The PDK used here is ASAP7 with modified .lib files: the timing, capacitance and power values were changed, while the .lef, .gds and wire RC files are unchanged. All results below are for the modified .lib, and differ from what the original PDK gives.

$ cat src/rtl/add_pkg.sv
// Shared types for the multi-byte add sequencer: byte width, FSM states
// and the packed ALU flag bundle.
package add_pkg;

  localparam int BYTE_W = 8;

  typedef enum logic [1:0] {
    IDLE = 2'd0,
    RUN  = 2'd1,
    DONE = 2'd2
  } state_t;

  typedef struct packed {
    logic c;
    logic z;
    logic n;
    logic v;
  } alu_flags_t;

endpackage

$ cat src/rtl/multibyte_add_flags.sv
// Combinational C/Z/N/V flags from the most-significant byte of a
// chained add, given whether the lower result bytes were already zero.
import add_pkg::*;

module multibyte_add_flags (
  input  logic              a_msb,
  input  logic              b_eff_msb,
  input  logic [BYTE_W-1:0] add_sum,
  input  logic              add_cout,
  input  logic              upper_zero,
  output alu_flags_t        flags
);

  always_comb begin
    flags.c = add_cout;
    flags.z = upper_zero && (add_sum == '0);
    flags.n = add_sum[BYTE_W-1];
    // b_eff_msb is the already-inverted operand for subtract, so one rule
    // covers both add and subtract overflow.
    flags.v = (a_msb == b_eff_msb) && (add_sum[BYTE_W-1] != a_msb);
  end

endmodule

$ cat src/rtl/multibyte_add_seq.sv
// Sequences a wide add/subtract through an external 8-bit adder one byte
// per cycle (LSB first), then returns result and flags over valid/ready.
import add_pkg::*;

module multibyte_add_seq #(
  parameter int NBYTES = 4
) (
  input  logic                     clk,
  input  logic                     rst,
  input  logic                     start_valid,
  output logic                     start_ready,
  input  logic [8*NBYTES-1:0]      op_a,
  input  logic [8*NBYTES-1:0]      op_b,
  input  logic                     sub,
  input  logic                     carry_in,
  output logic [BYTE_W-1:0]        add_a,
  output logic [BYTE_W-1:0]        add_b,
  output logic                     add_cin,
  input  logic [BYTE_W-1:0]        add_sum,
  input  logic                     add_cout,
  output logic                     res_valid,
  input  logic                     res_ready,
  output logic [8*NBYTES-1:0]      result,
  output logic                     flag_c,
  output logic                     flag_z,
  output logic                     flag_n,
  output logic                     flag_v
);

  // Handshakes: a transfer happens on a rising edge where valid && ready
  // are both high; valid never depends on ready, and ready is state-only
  // (start_ready is additionally forced low while rst is high).

  localparam int W        = BYTE_W * NBYTES;
  localparam int IDX_W    = (NBYTES > 1) ? $clog2(NBYTES) : 1;
  localparam logic [IDX_W-1:0] LAST_IDX = IDX_W'(NBYTES - 1);

  state_t           state;
  state_t           state_next;
  logic [W-1:0]     a_reg;
  logic [W-1:0]     b_reg;
  logic             carry_reg;
  logic [IDX_W-1:0] idx;
  logic [W-1:0]     result_reg;
  alu_flags_t       flags_reg;
  alu_flags_t       flags_next;
  logic             upper_zero;
  logic             last_byte;

  assign last_byte = (idx == LAST_IDX);

  // FSM state register
  always_ff @(posedge clk) begin
    if (rst) begin
      state <= IDLE;
    end else begin
      state <= state_next;
    end
  end

  // FSM next-state and handshake outputs
  always_comb begin
    state_next  = state;
    start_ready = 1'b0;
    res_valid   = 1'b0;
    case (state)
      IDLE: begin
        start_ready = !rst;
        if (start_valid) begin
          state_next = RUN;
        end
      end
      RUN: begin
        if (last_byte) begin
          state_next = DONE;
        end
      end
      DONE: begin
        res_valid = 1'b1;
        if (res_ready) begin
          state_next = IDLE;
        end
      end
      default: begin
        state_next = IDLE;
      end
    endcase
  end

  // Byte lane select towards the external adder; quiet outside RUN.
  always_comb begin
    add_a   = '0;
    add_b   = '0;
    add_cin = 1'b0;
    if (state == RUN) begin
      add_cin = carry_reg;
      for (int i = 0; i < NBYTES; i++) begin
        if (idx == IDX_W'(i)) begin
          add_a = a_reg[i*BYTE_W +: BYTE_W];
          add_b = b_reg[i*BYTE_W +: BYTE_W];
        end
      end
    end
  end

  // All bytes below the one currently on the adder are already in result_reg.
  always_comb begin
    upper_zero = 1'b1;
    for (int i = 0; i < NBYTES - 1; i++) begin
      if (result_reg[i*BYTE_W +: BYTE_W] != '0) begin
        upper_zero = 1'b0;
      end
    end
  end

  multibyte_add_flags u_flags (
    .a_msb      (a_reg[W-1]),
    .b_eff_msb  (b_reg[W-1]),
    .add_sum    (add_sum),
    .add_cout   (add_cout),
    .upper_zero (upper_zero),
    .flags      (flags_next)
  );

  // Operand capture, byte collection and flag registration
  always_ff @(posedge clk) begin
    if (rst) begin
      a_reg      <= '0;
      b_reg      <= '0;
      carry_reg  <= 1'b0;
      idx        <= '0;
      result_reg <= '0;
      flags_reg  <= '0;
    end else begin
      case (state)
        IDLE: begin
          if (start_valid) begin
            a_reg     <= op_a;
            b_reg     <= sub ? ~op_b : op_b;
            carry_reg <= sub ? ~carry_in : carry_in;
            idx       <= '0;
          end
        end
        RUN: begin
          for (int i = 0; i < NBYTES; i++) begin
            if (idx == IDX_W'(i)) begin
              result_reg[i*BYTE_W +: BYTE_W] <= add_sum;
            end
          end
          carry_reg <= add_cout;
          if (last_byte) begin
            flags_reg <= flags_next;
          end else begin
            idx <= idx + 1'b1;
          end
        end
        default: begin
        end
      endcase
    end
  end

  assign result = result_reg;
  assign flag_c = flags_reg.c;
  assign flag_z = flags_reg.z;
  assign flag_n = flags_reg.n;
  assign flag_v = flags_reg.v;

endmodule

$ cat config.mk
export PLATFORM = asap7
export DESIGN_NAME = multibyte_add_seq
export DESIGN_NICKNAME = d
export VERILOG_FILES = /design/src/rtl/add_pkg.sv /design/src/rtl/multibyte_add_flags.sv /design/src/rtl/multibyte_add_seq.sv
export SDC_FILE = /design/constraint.sdc
export NUM_CORES = 1
export LEC_CHECK = 0
export ABC_AREA = 1
export BUFFER_PORTS_ARGS = -buffer_cell BUFx3_ASAP7_75t_R
export CAP_MARGIN = 15
export CORE_UTILIZATION = 56
export CORNER = TC
export CTS_CLUSTER_SIZE = 28
export DETAILED_ROUTE_END_ITERATION = 10
export PLACE_DENSITY = 0.94
export SYNTH_ARGS = -nofsm -noshare
export SYNTH_HDL_FRONTEND = slang
export SYNTH_SLANG_ARGS = --single-unit
export TC_NLDM_LIB_FILES = /design/modified/asap7sc7p5t_AO_RVT_TT_nldm_211120.lib /design/modified/asap7sc7p5t_INVBUF_RVT_TT_nldm_220122.lib /design/modified/asap7sc7p5t_OA_RVT_TT_nldm_211120.lib /design/modified/asap7sc7p5t_SIMPLE_RVT_TT_nldm_211120.lib /design/modified/asap7sc7p5t_SEQ_RVT_TT_nldm_220123.lib
$ cat constraint.sdc
# times in ps, capacitances in fF
create_clock -name clk -period 400 [get_ports clk]
set_input_delay 100 -clock clk [delete_from_list [all_inputs] [get_ports clk]]
set_output_delay 100 -clock clk [all_outputs]
set_load 5 [all_outputs]
$ cat asap7_excerpts/config.mk
# From asap7/config.mk (excerpt)
# The design's config.mk overrides what is set with ?=.
export DONT_USE_CELLS          = *x1p*_ASAP7* *xp*_ASAP7*
export DONT_USE_CELLS          += SDF* ICG*
export IO_PLACER_H             ?= M4
export IO_PLACER_V             ?= M5
export PLACE_DENSITY ?= 0.60
export MIN_ROUTING_LAYER       ?= M2
export MIN_CLK_ROUTING_LAYER   ?= M4
export MAX_ROUTING_LAYER       ?= M7
$ cat asap7_excerpts/tech.lef
# From asap7/lef/asap7_tech_1x_201209.lef (excerpt)
LAYER M2
  TYPE ROUTING ;
  DIRECTION HORIZONTAL ;
  WIDTH 0.018 ;
  PITCH 0.045 0.036 ;
END M2
LAYER M3
  TYPE ROUTING ;
  DIRECTION VERTICAL ;
  PITCH 0.036 ;
  WIDTH 0.018 ;
END M3
LAYER M4
  TYPE ROUTING ;
  DIRECTION HORIZONTAL ;
  PITCH 0.048 ;
  WIDTH 0.024 ;
END M4
LAYER M5
  TYPE ROUTING ;
  DIRECTION VERTICAL ;
  PITCH 0.048 ;
  WIDTH 0.024 ;
END M5
LAYER M6
  TYPE ROUTING ;
  DIRECTION HORIZONTAL ;
  PITCH 0.064 ;
  WIDTH 0.032 ;
END M6
LAYER M7
  TYPE ROUTING ;
  DIRECTION VERTICAL ;
  PITCH 0.064 ;
  WIDTH 0.032 ;
  TYPE ROUTING ;
  DIRECTION VERTICAL ;
END M7
# From asap7/lef/asap7sc7p5t_28_R_1x_220121a.lef (excerpt)
SITE asap7sc7p5t
  CLASS CORE ;
  SIZE 0.054 BY 0.270 ;
END asap7sc7p5t
$ cat asap7_excerpts/setRC.tcl
# From asap7/setRC.tcl (excerpt)
# Resistance in kohm and capacitance in fF, per um of wire. Final timing uses extracted values instead.
set_layer_rc -layer M2 -resistance 4.62311E-02 -capacitance 1.84542E-01
set_layer_rc -layer M3 -resistance 3.63251E-02 -capacitance 1.53955E-01
set_layer_rc -layer M4 -resistance 2.03083E-02 -capacitance 1.89434E-01
set_layer_rc -layer M5 -resistance 1.93005E-02 -capacitance 1.71593E-01
set_layer_rc -layer M6 -resistance 1.18619E-02 -capacitance 1.76146E-01
set_layer_rc -layer M7 -resistance 1.25311E-02 -capacitance 1.47030E-01
set_wire_rc -signal -resistance 3.23151E-02 -capacitance 1.73323E-01
set_wire_rc -clock -resistance 5.13971E-02 -capacitance 1.44549E-01
$ cat asap7_excerpts/modified/cells.lib
/* modified .lib (not the original values) */
/* Excerpt of the modified library that the flow read. It holds, for a selection of cell families,
   the type with the most total area after synthesis of run 1. Some cells of the worst setup path
   after layout of run 1 are included. Some of that path's arcs have their delay table, with only
   the index points near the path's slews and loads. The other tables are samples, cut to their
   first index points. All files have the units and conditions of the first. Other cells, attributes
   and tables are omitted. */
/* /design/modified/asap7sc7p5t_AO_RVT_TT_nldm_211120.lib (modified) */
library (asap7sc7p5t_AO_RVT_TT_nldm_211120) {
  delay_model : table_lookup;
  capacitive_load_unit (1,ff);
  leakage_power_unit : "1pW";
  time_unit : "1ps";
  voltage_unit : "1V";
  input_threshold_pct_fall : 50;
  input_threshold_pct_rise : 50;
  nom_voltage : 0.7;
  output_threshold_pct_fall : 50;
  output_threshold_pct_rise : 50;
  slew_lower_threshold_pct_fall : 10;
  slew_lower_threshold_pct_rise : 10;
  slew_upper_threshold_pct_fall : 90;
  slew_upper_threshold_pct_rise : 90;
  lu_table_template (delay_template_7x7_x1) {
    variable_1 : input_net_transition;
    variable_2 : total_output_net_capacitance;
  }
  cell (AO21x1_ASAP7_75t_R) {
    area : 0.08748;
    leakage_power () {
      value : 71.5865;
    }
    pin (Y) {
      direction : output;
      function : "(A1 * A2) + (B)";
      timing () {
        related_pin : "A1";
        timing_sense : positive_unate;
        timing_type : combinational;
        cell_rise (delay_template_7x7_x1) {
          index_1 ("5, 10, 20");
          index_2 ("0.72, 1.44");
          values ( \
            "17.5016, 20.9368", \
            "18.6646, 22.098", \
            "20.8007, 24.2378" \
          );
        }
      }
    }
    pin (A1) {
      direction : input;
      capacitance : 0.778435;
    }
    pin (A2) {
      direction : input;
      capacitance : 0.798028;
    }
    pin (B) {
      direction : input;
      capacitance : 0.799032;
    }
  }
}
/* /design/modified/asap7sc7p5t_INVBUF_RVT_TT_nldm_220122.lib (modified) */
library (asap7sc7p5t_INVBUF_RVT_TT_nldm_211120) {
  lu_table_template (delay_template_7x7_x1) {
    variable_1 : input_net_transition;
    variable_2 : total_output_net_capacitance;
  }
  power_lut_template (power_template_7x7_x1) {
    variable_1 : input_transition_time;
    variable_2 : total_output_net_capacitance;
  }
  cell (BUFx2_ASAP7_75t_R) {
    area : 0.0729;
    leakage_power () {
      value : 65.4845;
    }
    pin (Y) {
      direction : output;
      function : "A";
    }
    pin (A) {
      direction : input;
      capacitance : 0.747991;
    }
  }
  cell (BUFx3_ASAP7_75t_R) {
    area : 0.08748;
    pin (Y) {
      direction : output;
      function : "A";
      timing () {
        related_pin : "A";
        timing_sense : positive_unate;
        timing_type : combinational;
        cell_fall (delay_template_7x7_x1) {
          index_1 ("10, 20");
          index_2 ("1.44, 2.88, 5.76, 11.52");
          values ( \
            "25.8494, 28.9986, 34.2963, 43.7046", \
            "31.0517, 34.1733, 39.4416, 48.6113" \
          );
        }
      }
    }
    pin (A) {
      direction : input;
      capacitance : 0.881426;
    }
  }
  cell (BUFx6f_ASAP7_75t_R) {
    area : 0.1458;
    pin (Y) {
      direction : output;
      function : "A";
      timing () {
        related_pin : "A";
        timing_sense : positive_unate;
        timing_type : combinational;
        cell_rise (delay_template_7x7_x1) {
          index_1 ("20, 40, 80");
          index_2 ("11.52, 23.04");
          values ( \
            "37.1861, 48.3808", \
            "44.3843, 55.6349", \
            "54.2373, 65.5025" \
          );
        }
      }
    }
    pin (A) {
      direction : input;
      capacitance : 1.68402;
    }
  }
  cell (INVx1_ASAP7_75t_R) {
    area : 0.04374;
    leakage_power () {
      value : 19.9519;
    }
    pin (Y) {
      direction : output;
      function : "!A";
      timing () {
        related_pin : "A";
        timing_sense : negative_unate;
        timing_type : combinational;
        cell_rise (delay_template_7x7_x1) {
          index_1 ("5, 10, 20");
          index_2 ("0.72, 1.44");
          values ( \
            "5.80201, 8.26665", \
            "7.30746, 9.75736", \
            "9.73829, 12.8256" \
          );
        }
      }
      internal_power () {
        related_pin : "A";
        rise_power (power_template_7x7_x1) {
          index_1 ("5, 10");
          index_2 ("0.72, 1.44");
          values ( \
            "0.106987, 0.109786", \
            "0.102289, 0.104929" \
          );
        }
      }
    }
    pin (A) {
      direction : input;
      capacitance : 0.657124;
    }
  }
}
/* /design/modified/asap7sc7p5t_OA_RVT_TT_nldm_211120.lib (modified) */
library (asap7sc7p5t_OA_RVT_TT_nldm_211120) {
  lu_table_template (delay_template_7x7_x1) {
    variable_1 : input_net_transition;
    variable_2 : total_output_net_capacitance;
  }
  cell (OA21x2_ASAP7_75t_R) {
    area : 0.10206;
    leakage_power () {
      value : 99.5803;
    }
    pin (Y) {
      direction : output;
      function : "(A1 * B) + (A2 * B)";
      timing () {
        related_pin : "A2";
        timing_sense : positive_unate;
        timing_type : combinational;
        cell_fall (delay_template_7x7_x1) {
          index_1 ("10, 20, 40");
          index_2 ("1.44, 2.88");
          values ( \
            "27.373, 31.1493", \
            "30.8071, 34.582", \
            "37.3674, 41.1641" \
          );
        }
      }
    }
    pin (A1) {
      direction : input;
      capacitance : 0.73773;
    }
    pin (A2) {
      direction : input;
      capacitance : 0.777905;
    }
    pin (B) {
      direction : input;
      capacitance : 0.76163;
    }
  }
}
/* /design/modified/asap7sc7p5t_SIMPLE_RVT_TT_nldm_211120.lib (modified) */
library (asap7sc7p5t_SIMPLE_RVT_TT_nldm_211120) {
  lu_table_template (delay_template_7x7_x1) {
    variable_1 : input_net_transition;
    variable_2 : total_output_net_capacitance;
  }
  power_lut_template (power_template_7x7_x1) {
    variable_1 : input_transition_time;
    variable_2 : total_output_net_capacitance;
  }
  cell (AND2x2_ASAP7_75t_R) {
    area : 0.08748;
    leakage_power () {
      value : 74.893;
    }
    pin (Y) {
      direction : output;
      function : "(A * B)";
      timing () {
        related_pin : "A";
        timing_sense : positive_unate;
        timing_type : combinational;
        cell_rise (delay_template_7x7_x1) {
          index_1 ("5, 10, 20");
          index_2 ("1.44, 2.88");
          values ( \
            "28.6475, 33.9301", \
            "30.4333, 35.6999", \
            "33.8367, 39.0943" \
          );
        }
      }
    }
    pin (A) {
      direction : input;
      capacitance : 0.584824;
    }
    pin (B) {
      direction : input;
      capacitance : 0.63685;
    }
  }
  cell (NAND2x1_ASAP7_75t_R) {
    area : 0.08748;
    leakage_power () {
      value : 55.6537;
    }
    pin (Y) {
      direction : output;
      function : "(!A) + (!B)";
      timing () {
        related_pin : "B";
        timing_sense : negative_unate;
        timing_type : combinational;
        cell_rise (delay_template_7x7_x1) {
          index_1 ("20, 40, 80, 160");
          index_2 ("2.88, 5.76");
          values ( \
            "17.8947, 26.9788", \
            "23.6101, 33.0348", \
            "32.1419, 44.1472", \
            "44.2577, 60.9243" \
          );
        }
      }
      internal_power () {
        related_pin : "B";
        rise_power (power_template_7x7_x1) {
          index_1 ("5, 10, 20");
          index_2 ("0.72, 1.44, 2.88");
          values ( \
            "0.118276, 0.122981, 0.126792", \
            "0.113623, 0.117309, 0.121573", \
            "0.10902, 0.111825, 0.116073" \
          );
        }
      }
    }
    pin (A) {
      direction : input;
      capacitance : 1.04959;
    }
    pin (B) {
      direction : input;
      capacitance : 1.04975;
    }
  }
  cell (NOR2x1_ASAP7_75t_R) {
    area : 0.08748;
    leakage_power () {
      value : 45.1345;
    }
    pin (Y) {
      direction : output;
      function : "(!A * !B)";
      timing () {
        related_pin : "A";
        timing_sense : negative_unate;
        timing_type : combinational;
        cell_rise (delay_template_7x7_x1) {
          index_1 ("5, 10, 20");
          index_2 ("0.72, 1.44, 2.88");
          values ( \
            "11.6802, 15.211, 22.1669", \
            "13.5724, 17.1312, 24.1233", \
            "16.5768, 20.5368, 27.5664" \
          );
        }
      }
    }
    pin (A) {
      direction : input;
      capacitance : 1.21165;
    }
    pin (B) {
      direction : input;
      capacitance : 1.23079;
    }
  }
  cell (OR4x1_ASAP7_75t_R) {
    area : 0.10206;
    leakage_power () {
      value : 40.8604;
    }
    pin (Y) {
      direction : output;
      function : "(A) + (B) + (C) + (D)";
      timing () {
        related_pin : "A";
        timing_sense : positive_unate;
        timing_type : combinational;
        cell_rise (delay_template_7x7_x1) {
          index_1 ("5, 10, 20");
          index_2 ("0.72, 1.44, 2.88");
          values ( \
            "18.8951, 23.1871, 31.3393", \
            "21.268, 25.5396, 33.6994", \
            "25.3488, 29.623, 37.7934" \
          );
        }
      }
    }
    pin (A) {
      direction : input;
      capacitance : 0.846568;
    }
    pin (B) {
      direction : input;
      capacitance : 0.783634;
    }
    pin (C) {
      direction : input;
      capacitance : 0.777843;
    }
    pin (D) {
      direction : input;
      capacitance : 0.805469;
    }
  }
  cell (XOR2x2_ASAP7_75t_R) {
    area : 0.16038;
    leakage_power () {
      value : 184.257;
    }
    pin (Y) {
      direction : output;
      function : "(A * !B) + (!A * B)";
      timing () {
        related_pin : "A";
        timing_sense : positive_unate;
        timing_type : combinational;
        when : "!B";
        cell_rise (delay_template_7x7_x1) {
          index_1 ("5, 10");
          index_2 ("1.44, 2.88, 5.76");
          values ( \
            "26.8769, 31.4351, 39.2471", \
            "28.2844, 32.8394, 40.6513" \
          );
        }
      }
    }
    pin (A) {
      direction : input;
      capacitance : 1.04055;
    }
    pin (B) {
      direction : input;
      capacitance : 1.0984;
    }
  }
}
/* /design/modified/asap7sc7p5t_SEQ_RVT_TT_nldm_220123.lib (modified) */
library (asap7sc7p5t_SEQ_RVT_TT_nldm_220123) {
  lu_table_template (delay_template_7x7) {
    variable_1 : input_net_transition;
    variable_2 : total_output_net_capacitance;
  }
  power_lut_template (passive_power_template_7x1) {
    variable_1 : input_transition_time;
  }
  cell (DFFHQNx1_ASAP7_75t_R) {
    area : 0.2916;
    leakage_power () {
      value : 101.084;
    }
    pin (QN) {
      direction : output;
      function : "IQN";
    }
    pin (CLK) {
      direction : input;
      capacitance : 0.507968;
      internal_power () {
        when : "(!D * !QN)";
        fall_power (passive_power_template_7x1) {
          index_1 ("5, 10, 20");
          values ( \
            "0.45907, 0.456324, 0.451605" \
          );
        }
      }
    }
    pin (D) {
      direction : input;
      capacitance : 0.59794;
    }
    ff (IQN,IQNN) {
      clocked_on : "CLK";
      next_state : "!D";
    }
  }
  cell (DFFHQNx2_ASAP7_75t_R) {
    area : 0.30618;
    pin (QN) {
      direction : output;
      function : "IQN";
      timing () {
        related_pin : "CLK";
        timing_sense : non_unate;
        timing_type : rising_edge;
        cell_fall (delay_template_7x7) {
          index_1 ("40, 80");
          index_2 ("5.76, 11.52");
          values ( \
            "78.1211, 91.0297", \
            "85.4685, 98.3813" \
          );
        }
      }
    }
    pin (CLK) {
      direction : input;
      capacitance : 0.508099;
    }
    pin (D) {
      direction : input;
      capacitance : 0.598161;
    }
    ff (IQN,IQNN) {
      clocked_on : "CLK";
      next_state : "!D";
    }
  }
}
# results with the modified .lib
# Word-level counts from Yosys, hierarchy flattened
# Index checks and enable logic that the tools add are counted.
# op_classes
add_sub_neg	1
eq_ne	11
mux	27
bitwise_logic	2
n_reduce_logical	18
# op_table
op	count
$mux 8	10
$mux 32	1
$not 32->32	1
$reduce_bool 8->1	3
$reduce_and 2->1	6
$mux 2	5
$logic_not 8->1	1
$mux 1	8
$ne 2x2->1 const B	4
$eq 2x2->1 const B	3
$pmux 2 s3	1
$reduce_and 3->1	2
$eq 2x1->1 const B	2
$logic_not 2->1	2
$pmux 2 s2	1
$add 2x1->2 const B	1
$logic_and 1x1->1	2
$pmux 1 s2	1
$reduce_bool 2->1	1
$eq 1x1->1	1
$logic_not 1->1	1
$ne 1x1->1	1
$not 1->1	1
# totals
reg_bits	105
inputBits	79
output_inout_bits	55
word_cells	72

# Logic depth before layout (Yosys ltp)
# Gate-level depths: netlist of run 1.
# depth
ltp_word	6
depth_mapped	9
ltp_nobuf	8

# By module
# From an unflattened synthesis of run 1, not the netlist that was laid out.
# unflattened
cells_unflattened	906
area_unflattened_um2	101.768
# by_module_without_submodules
mod	instances	cells_per_inst	area_per_inst_um2	seq_area_each_um2
multibyte_add_seq	1	893	100.412	30.618
multibyte_add_flags	1	13	1.356	0.000

# Least setup slack after synthesis of run 1
# OpenSTA, ideal clock, no wires.
# synth_path
path_type	input-to-output
startpoint	in rst
endpoint	out start_ready
arrival_time_ps	260.8
t_required_ps	300.0
slack_ps	39.2
stages	4
path_buffers	2
path_cell_list	BUFx3 BUFx2 OR3x1 INVx1
# synth_via
elab_chain_cells	2
# synth_lines
item	line_no	source
start: declaration	multibyte_add_seq.sv:9	input logic rst,
$logic_not 1->1	multibyte_add_seq.sv:68	start_ready = !rst;
$mux 1	multibyte_add_seq.sv:66	case (state)
end: declaration	multibyte_add_seq.sv:11	output logic start_ready,
# No other way between the ends.

# Worst setup path in the final report of run 1
# layout_path
startpoint	reg idx[0]
endpoint	out add_a[5]
# layout_via
elab_chain_cells	6
elab_cells_between_ends	9
classes_between	eq/ne: 3; mux: 5; reduce/logical: 1
# layout_lines
item	line_no	source
start: declaration	multibyte_add_seq.sv:43	logic [IDX_W-1:0] idx;
start signal: assignment	multibyte_add_seq.sv:154	idx <= idx + 1'b1;
$logic_not 2->1	multibyte_add_seq.sv:98	if (idx == IDX_W'(i)) begin
$mux 8 (3 in a row)	multibyte_add_seq.sv:98	
$mux 8 (*)	multibyte_add_seq.sv:98	
$mux 8 (*)	multibyte_add_seq.sv:95	if (state == RUN) begin
end: declaration	multibyte_add_seq.sv:16	output logic [BYTE_W-1:0] add_a,
# Mark *: on every way between the ends. The rest lies on a longest branch, timed or not.

# Cells and area after synthesis of run 1, for the excerpt's cell types
# synth_cell_usage
lib_cell	count	area_um2
DFFHQNx1	104	30.326
NAND2x1	125	10.935
INVx1	190	8.311
XOR2x2	33	5.293
AO21x1	60	5.249
OA21x2	31	3.164
BUFx2	27	1.968
OR4x1	16	1.633
NOR2x1	13	1.137
BUFx6f	7	1.021
BUFx3	6	0.525
AND2x2	1	0.087
other types (13)	119	16.038
all cells	732	85.687

# Cell delays on the worst setup path of the routed design of run 1
# Extracted parasitics: loads include the wires, and delays are computed at the effective capacitance, not at the whole load.
# layout_launch
path_type	reg-to-output
launch_clk_at_ps	104.0
# layout_arcs
lib_cell	pins	edges	input_wire_delay_ps	in_slew_ps	fanout	load_cap_fF	cell_delay_ps	t_out_ps
DFFHQNx2	CLK to QN	rise to fall	0.0	42.7	4	6.39	79.8	183.8
NAND2x1	B to Y	fall to rise	0.3	41.1	3	3.86	27.0	211.1
BUFx6f	A to Y	rise to rise	0.1	35.4	8	13.98	43.4	254.6
OAI22x1	A2 to Y	rise to fall	3.5	39.5	1	1.49	22.3	280.4
OA21x2	A2 to Y	fall to fall	0.3	24.4	1	0.96	31.0	311.7
BUFx3	A to Y	fall to fall	0.1	10.6	1	5.62	33.8	345.6
# layout_path_end
arrival_time_ps	346.6
t_required_ps	300.0
slack_ps	-46.6

# results with the modified .lib
==> flow_summary.toml, run 1 <==
[detailed_routing]
num_vias = 6097
drtAntennaViolNets = 0
drt_iter0_markers = 122
wl_mm = 1.71
drt-vias-per-instance = 6.36
drc_errors = 0
wl_per_cell_um = 1.78
dr.pass1.iters = 3

[synth]
yosysMostFrequentCell = "INVx1"
yosys.area_share.simple_pct = 20.8
post-synth-top-area-fraction_pct = 35.4
synth_commonest_cells = "INVx1 (190), NAND2x1 (125), DFFHQNx1 (104), AO21x1 (60), XOR2x2 (33)"
synth-seq-cells = 104
yosysWarnings = 1
synth-compound-area-share_pct = 22.9
synth_cell_type_count = 25
synthAdderAreaFrac_pct = 0
synth_area_leaders = "DFFHQNx1 (35%), NAND2x1 (13%), INVx1 (9.7%)"
synth_area_sq_um = 85.7
synthCells = 732
async_flop_share_pct = 0
synth_ff_type = "DFFHQNx1"
syn_area_per_cell_sq_um = 0.117
synthXorXnorAreaFrac_pct = 6.18
yosysSeqAreaShare_pct = 35.4
syn_nets = 811
synth_top_cell_by_area = "DFFHQNx1"
synth_comb_area_leader = "compound AO/OA/AOI/OAI gates"

[worst_setup_path]
cp-startpoint = "idx[0]"
crit_buf_inv = 2
worstPathRequired_ps = 300
endpoint_kind = "primary output"
ff2ff_path_depth = 7
worst-setup-path-type = "reg -> out"
critPathMaxFanout = 8
cp_top_family = "flip-flops"
crit_chain = "NAND2x1 > BUFx6f > OAI22x1 > OA21x2 > BUFx3"
timing.rr.end = "state[0]"
r2r_slack_ps = 57
cp.arrival_ps = 347
slowest_delay_ps = 80
r2r_start = "state[0]"
start_kind = "register"
slowest_stage = "DFFHQNx2"

[clock_tree]
cts_made_buffers = 9
cts_hold_buf = 0
clkSinkCount = 104
cts_buffer_depth = 2
cts_tree = "done"
htreeDepth = 3
cts_root_buf = "BUFx4"
clk_latency_ps = 104
clk_pin_slew_worst_paths_ps = 43

[timing]
fin_tns_setup_ps = -706
fin_skew_ps = 7.82
max_slew_margin_pct = 48.1
rsz0062_at_grt = "true"
fin_ws_ps = -46.6
max_freq_ghz = 2.24
worst-slew-pin-transition_ps = 166
period_share_pct = 112
min_period_ps = 447
drv_slew = 0
final-hold-violation-count = 0
setup_viol = 17

[worst_hold_path]
hold_start = "add_sum[2]"
hp-class = "in -> reg"
worstHoldEndpoint = "result[26]"
min_path_cells = 3

[floorplan]
dieArea_sq_um = 206
die_x_um = 14.4
ios = 134
core-area_sq_um = 150
die_h_um = 14.4
start_util_pct = 57.3
rows = 45

[power_and_ir_drop]
peakVddDrop_uv = 2110
p_leak_nw = 47.0
power_density_mw_per_mm2 = 6030

[flow_run]
maxCapViolCount = 0

[final_layout]
instances_no_fill = 958
final_layout_size_suffix_gt1_share_pct = 30.2
syn2layout_area_growth_pct = 19.1
n_antenna_cell = 0
nNetsFinal = 942
fillers = 775

[place]
routabilityCongestion = 0.548
numPortBuffers = 133
hpwlAfterDp_mm = 1.25
place_inst = 929

[status]
status = "complete, but fails checks"
violations = "setup timing"

[global_routing]
grt_pass1_vias = 5812
grt_overflow = 0
grt_max_degree = 38
grt_first_pass_wirelength_mm = 2.75
grt.total_usage_pct = 10.3
logic make-up after synthesis:
group | count (synthesis)
AO/OA/AOI/OAI | 173
XOR/XNOR | 33
flip-flops | 104
AND/OR/NAND/NOR | 183
buffers and inverters | 239
worst max-delay path by stage:
stage / to / depth (start not counted)
after floorplan: start_ready / 4
after global placement: start_ready / 4
after detailed placement: start_ready / 4
after CTS: add_b[2] / 5
after global routing: add_a[5] / 5
final: add_a[5] / 5
where the power goes:
part           internal [mW]  leakage (nW)  total (mW)  switching [mW]
Combinational         0.0628          35.9       0.183           0.120
Sequential             0.265          10.3       0.282          0.0163
Clock                 0.0408         0.850       0.151           0.110
Total                  0.369          47.0       0.616           0.247
metrics by stage:
| stage | power, mW | setup WS [ps] | hold slack [ps] | instance area, sq um | utilization [%] |
|---|---|---|---|---|---|
| 2_1_floorplan | 0.432 | 39.2 | 62.3 | 85.7 | - |
| 3_3_place_gp | 0.464 | 41.8 | 63.7 | 97.8 | 65.4 |
| 3_5_place_dp | 0.466 | 41.7 | 64.0 | 97.8 | 65.4 |
| 4_1_cts | 0.614 | -48.9 | 11.3 | 102 | 68.0 |
| 5_1_grt | 0.634 | -58.1 | 7.68 | 102 | 68.2 |
| 6_report | 0.616 | -46.6 | 14.5 | 102 | 68.2 |
worst min-delay path, delay by kind of cell:
| kind | cells | cell delay (ps) |
|---|---|---|
| compound gates | 1 | 13 |
| buf+inv | 2 | 27 |
metal layers:
metal  wire (um)  GRT usage [%]
M2           617           22.4
M3           835           20.7
M4           176           3.06
M5            77           3.99
M6             0              0
M7             0              0
timing repair:
action | CTS | global route
resized for setup | 48 | 5
gates cloned | 3 | 0
setup buffers | 7 | 3
setup endpoints to repair | 19 | 18
endpoints found under the hold margin | 0 | 0
pin swaps | 4 | 2
final cells by class:
| class | count | area (sq um) | share of cell area, % |
|---|---|---|---|
| Timing Repair Buffer | 160 | 15.6 | 15.2 |
| Multi-Input combinational cell | 391 | 43.2 | 42.3 |
| Clock inverter | 4 | 0.306 | 0.300 |
| Sequential cell | 104 | 30.4 | 29.7 |
| Inverter | 197 | 8.82 | 8.64 |
| Clock buffer | 12 | 1.27 | 1.24 |
| Tap cell | 90 | 2.62 | 2.57 |
placed cells by master (no fill, tap or decap), types with 7 or more instances in the layout:
master      n
BUFx6f     23
BUFx4      10
INVx1     189
BUFx3     134
AOI211x1   16
OAI22x1    16
AOI21x1    19
INVx2       7
AO22x1     11
DFFHQNx1  102
AO21x1     60
NAND2x1   125
OA21x2     31
NOR2x1     12
OAI21x1    15
NAND3x1    20
OR4x1      16
XOR2x2     33
No activity file was read; power rests on OpenSTA's default activity.
==> run 2: changes to the inputs <==
GPL_TIMING_DRIVEN = 0   (was unset)
# results with the modified .lib
==> run 2 against run 1 <==
Effect of this change:
- the run still ends with setup timing unresolved
- clock power about the same
- critical path depth rose by 1
- final area is 3.7% higher
- register-to-register slack worse by 23 ps
- final cell count grew 3.3%
- utilization grew 2.5 points
- sequential power about the same
- critical path type unchanged
==> flow_summary.toml, run 2 (same netlist as run 1, synthesis figures left out) <==
[detailed_routing]
drtAntennaViolNets = 0
dr.pass1.iters = 4
top_layer_used = "M5"
drt-m2-wl_um = 631
wl_m4_um = 219
route.m3.wl_um = 898
num_vias = 6313
drt_iter0_markers = 84
wl_per_cell_um = 1.86
wl_mm = 1.84
drc_errors = 0
drt-vias-per-instance = 6.38

[worst_setup_path]
start_kind = "register"
cp-startpoint = "idx[1]"
timing.rr.end = "b_reg[1]"
worst-setup-path-type = "reg -> out"
r2r_start = "state[1]"
worst-path-stages = 6
worstPathRequired_ps = 300
critPathMaxFanout = 5
endpoint_kind = "primary output"
endpoint = "add_b[1]"
slowest_delay_ps = 81
crit_buf_inv = 3
r2r_slack_ps = 34
cp_top_family = "buffers and inverters"
slowest_stage = "DFFHQNx2"
crit_chain = "BUFx6f > NAND2x2 > BUFx4f > OAI22x1 > OA21x2 > BUFx3"
ff2ff_path_depth = 9
cp.arrival_ps = 372

[timing]
fin_ws_ps = -72.4
setup_viol = 17
rsz0062_at_grt = "true"
min_period_ps = 472
max_slew_margin_pct = 63.2
max_freq_ghz = 2.12
fin_tns_setup_ps = -1072
period_share_pct = 118
fin_skew_ps = 8.42
drv_slew = 0
final-hold-violation-count = 0
worst-slew-pin-transition_ps = 118
holdWs_ps = 12.6

[status]
violations = "setup timing"
status = "complete, but fails checks"

[power_and_ir_drop]
switching_share_pct = 39.5
switching_power_mw = 0.248
internal_power_mw = 0.380
peakVddDrop_uv = 1870
power_density_mw_per_mm2 = 5940
p_leak_nw = 50.3
clockPowerShare_pct = 24.2
total_power_mw = 0.628
p_seq_share_pct = 44.9
combPwrFrac_pct = 30.8

[place]
routabilityCongestion = 0.553
place_inst = 952
place_area_sq_um = 99.7
numPortBuffers = 130
hpwlAfterDp_mm = 1.38

[clock_tree]
cts_made_buffers = 9
cts_hold_buf = 0
htreeDepth = 3
cts_tree = "done"
clkSinkCount = 104
clk_latency_ps = 105
cts_buffer_depth = 2
cts_root_buf = "BUFx4"
clk_pin_slew_worst_paths_ps = 44

[global_routing]
grt_overflow = 0
grt_max_degree = 16
grt_pass1_vias = 6160
grt.total_usage_pct = 11.1
grt_first_pass_wirelength_mm = 2.93

[worst_hold_path]
hp-class = "in -> reg"
min_path_cells = 3

[final_layout]
final_layout_size_suffix_gt1_share_pct = 33.7
fin_area_sq_um = 106
nNetsFinal = 974
final_common_cell = "INVx1"
layout_common_cells = "INVx1 (188), BUFx3 (135), NAND2x1 (122)"
instances_no_fill = 990
syn2layout_area_growth_pct = 23.5
n_antenna_cell = 0

[floorplan]
dieArea_sq_um = 206
ios = 134
die_h_um = 14.4
start_util_pct = 57.3
die_x_um = 14.4
core-area_sq_um = 150
rows = 45

[flow_run]
maxCapViolCount = 0
-- run 2: changes by cell type in the layout (fill, tap and decap cells not counted), moves of 5 or more --
| cell | change |
|---|---|
| AO22x1 | -5 |
| BUFx2 | +21 |
| AO22x2 | +5 |
| BUFx6f | +8 |
-- run 2: per-layer routing --
metal  track usage [%]  up-vias
M1                   -     2565
M2                23.3     3212
M3                23.1      440
M4                2.97       96
M5                4.70        0
M6                   0        0
M7                   0        -
-- run 2: worst min-delay path by stage --
stage                     slack (ps)  startpoint         end
after floorplan                   62   b_reg[10]   b_reg[10]
after global placement            64   b_reg[10]   b_reg[10]
after detailed placement          64   b_reg[13]   b_reg[13]
after CTS                         11  add_sum[4]  result[28]
after global routing               6  add_sum[3]  result[27]
final                             13  add_sum[3]  result[27]
-- run 2: timing repair --
item / CTS / global route
resized for setup: 80 / 10
cloned: 5 / 0
setup endpoints to repair: 19 / 19
setup buffers: 18 / 2
pin swaps: 4 / 8
-- run 2: worst register-to-register path: cells and delay by family, from the launching register on --
kind / cells / stage delay [ps]
buf+inv: 6 / 185
flops: 1 / 72
compound gates: 1 / 14
simple gates: 2 / 78
-- run 2: metrics by stage --
stage | utilization, % | worst slack [ps]
floorplan | - | 39.2
global placement | 66.6 | -12.8
detailed placement | 66.6 | -13.8
CTS | 70.5 | -70.9
global route | 70.7 | -81.3
finish | 70.7 | -72.4
-- run 2: final cells by class --
cell class,instances,area [sq um]
fill,652,43.8
sequential,104,30.4
inverter,197,8.85
clock inverter,2,0.117
multi-input combinational,389,43.1
timing repair buffer,155,14.9
clock buffer,14,1.50
tap,90,2.62
buffer,39,4.39
-- run 2: power by group through the flow --
stage / Combinational [mW] / Clock [mW] / Sequential, mW
after floorplan: 0.141 / 0 / 0.291
after global placement: 0.176 / 0 / 0.292
after detailed placement: 0.179 / 0 / 0.293
after CTS: 0.191 / 0.152 / 0.282
after global routing: 0.202 / 0.161 / 0.283
final: 0.194 / 0.152 / 0.282
==> run 3: changes to the inputs <==
CORE_MARGIN = 2   (was unset)
clock period = 450 ps   (was 400 ps; I/O delays follow)
# results with the modified .lib
==> run 3 against run 2 <==
Effect of this change:
- the run still ends with setup timing unresolved
- first-iteration DRC count increased by 88%
- count of clock-buffer cells in the layout down 2
- flip-flop and latch count unchanged
- sequential share of layout area rose by 0.34 points
- sequential power shrank 11%
- final area decreased by 1.2%
- wire length increased by 6.1%
- register-to-register slack improved by 96 ps
- critical path depth rose by 1
- utilization decreased by 0.83 points
- largest cell class unchanged
==> flow_summary.toml, run 3 (same netlist as run 1, synthesis figures left out) <==
[clock_tree]
clk_pin_slew_worst_paths_ps = 44
clk_latency_ps = 104
cts_root_buf = "BUFx4"
cts_made_buffers = 9
htreeDepth = 3
cts_hold_buf = 0
cts_buffer_depth = 2
clkSinkCount = 104
cts_tree = "done"

[worst_hold_path]
hp-class = "in -> reg"
hold_start = "add_sum[6]"
worstHoldEndpoint = "result[30]"
min_path_cells = 3

[detailed_routing]
drt-vias-per-instance = 6.40
route.m3.wl_um = 935
num_vias = 6274
wl_m4_um = 231
drtAntennaViolNets = 0
drt-m2-wl_um = 683
drc_errors = 0
wl_per_cell_um = 1.99
wl_mm = 1.95
drt_iter0_markers = 158
dr.pass1.iters = 4

[timing]
rsz0062_at_grt = "true"
fin_ws_ps = -36.3
setup_viol = 16
drv_slew = 0
final-hold-violation-count = 0
min_period_ps = 486
worst-slew-pin-transition_ps = 119
max_slew_margin_pct = 62.9
holdWs_ps = 28.0
period_share_pct = 108
max_freq_ghz = 2.06
fin_skew_ps = 8.31

[global_routing]
grt_overflow = 0
grt_pass1_vias = 5861
grt_first_pass_wirelength_mm = 2.97
grt_max_degree = 20
grt.total_usage_pct = 8.72

[power_and_ir_drop]
power_density_mw_per_mm2 = 5300
peakVddDrop_uv = 1850
p_leak_nw = 49.2

[status]
status = "complete, but fails checks"
violations = "setup timing"

[worst_setup_path]
cp.arrival_ps = 374
worst-setup-path-type = "reg -> out"
endpoint_kind = "primary output"
r2r_slack_ps = 130
start_kind = "register"
critPathMaxFanout = 5
r2r_start = "idx[0]"
worstPathRequired_ps = 338
ff2ff_path_depth = 7
timing.rr.end = "result[12]"

[place]
place_area_sq_um = 99.7
place_inst = 952
hpwlAfterDp_mm = 1.51
pre_cts_ws_ps = 24.2
numPortBuffers = 130
routabilityCongestion = 0.564

[final_layout]
fillers = 685
layout_common_cells = "INVx1 (190), BUFx3 (128), NAND2x1 (123)"
syn2layout_area_growth_pct = 22.1
fin_area_sq_um = 105
nNetsFinal = 964
instances_no_fill = 980
final_common_cell = "INVx1"
final_layout_size_suffix_gt1_share_pct = 32.5
n_antenna_cell = 0

[flow_run]
maxCapViolCount = 0

[floorplan]
die_x_um = 16.4
rows = 45
die_h_um = 16.4
ios = 134
dieArea_sq_um = 268
start_util_pct = 57.3
core-area_sq_um = 150
## run 3: changes by cell type in the layout (fill, tap and decap cells not counted)
cell / delta
BUFx4f: +2
INVx4: +1
BUFx3: -7
AO22x1: +1
INVx2: -1
BUFx6f: -1
BUFx2: -2
AO22x2: -1
BUFx5: -3
INVx1: +2
BUFx12f: -1
NAND2x2: -1
NAND2x1: +1
## run 3: worst max-delay path by stage
stage                     startpoint           to  slack (ps)  cells past startpoint
after CTS                     idx[1]     add_a[6]         -32                      7
final                         idx[1]     add_b[2]         -36                      7
after floorplan                  rst  start_ready          64                      4
after global routing          idx[1]     add_b[3]         -46                      7
after global placement        idx[0]     add_b[2]          23                      7
after detailed placement      idx[0]     add_b[2]          24                      7
## run 3: repair_timing
| item | CTS | global route |
|---|---|---|
| endpoints found under the setup margin | 19 | 18 |
| gates cloned | 3 | 1 |
| pin swaps | 4 | 5 |
| setup buffers | 6 | 4 |
| resized for setup | 71 | 9 |
## run 3: metal layers
layer | vias up | track usage, % | share of wire [%]
M7 | - | 0 | 0
M6 | 0 | 0 | 0
M5 | 0 | 3.27 | 5.3
M4 | 93 | 2.76 | 12
M3 | 442 | 17.7 | 48
M2 | 3194 | 18.7 | 35
M1 | 2545 | - | -
## run 3: layout make-up
cell class / count / area [sq um] / area share, %
inverter: 197 / 8.78 / 8.39
tap: 90 / 2.62 / 2.51
sequential: 104 / 30.4 / 29.0
timing repair buffer: 144 / 13.7 / 13.1
buffer: 40 / 4.51 / 4.31
clock inverter: 4 / 0.306 / 0.293
multi-input combinational: 389 / 43.0 / 41.2
clock buffer: 12 / 1.27 / 1.21
## run 3: worst max-delay path, cell delays in order, from the launching register on
cell and delay [ps]:
DFFHQNx2 82, BUFx6f 39, NAND2x2 13, INVx3 12
BUFx6f 30, AO22x2 29, OA21x2 30, BUFx6f 31
## run 3: per-stage QoR
step | util (%) | TNS, ps | total power [mW]
6_report | 69.9 | -492 | 0.555
2_1_floorplan | - | 0 | 0.384
3_5_place_dp | 66.6 | 0 | 0.420
4_1_cts | 69.5 | -438 | 0.552
3_3_place_gp | 66.6 | 0 | 0.417
5_1_grt | 69.9 | -653 | 0.571
## run 3: power by group
group / internal, mW / switching (mW)
combinational: 0.0594 / 0.110
clock: 0.0361 / 0.0983
sequential: 0.236 / 0.0150
total: 0.331 / 0.224
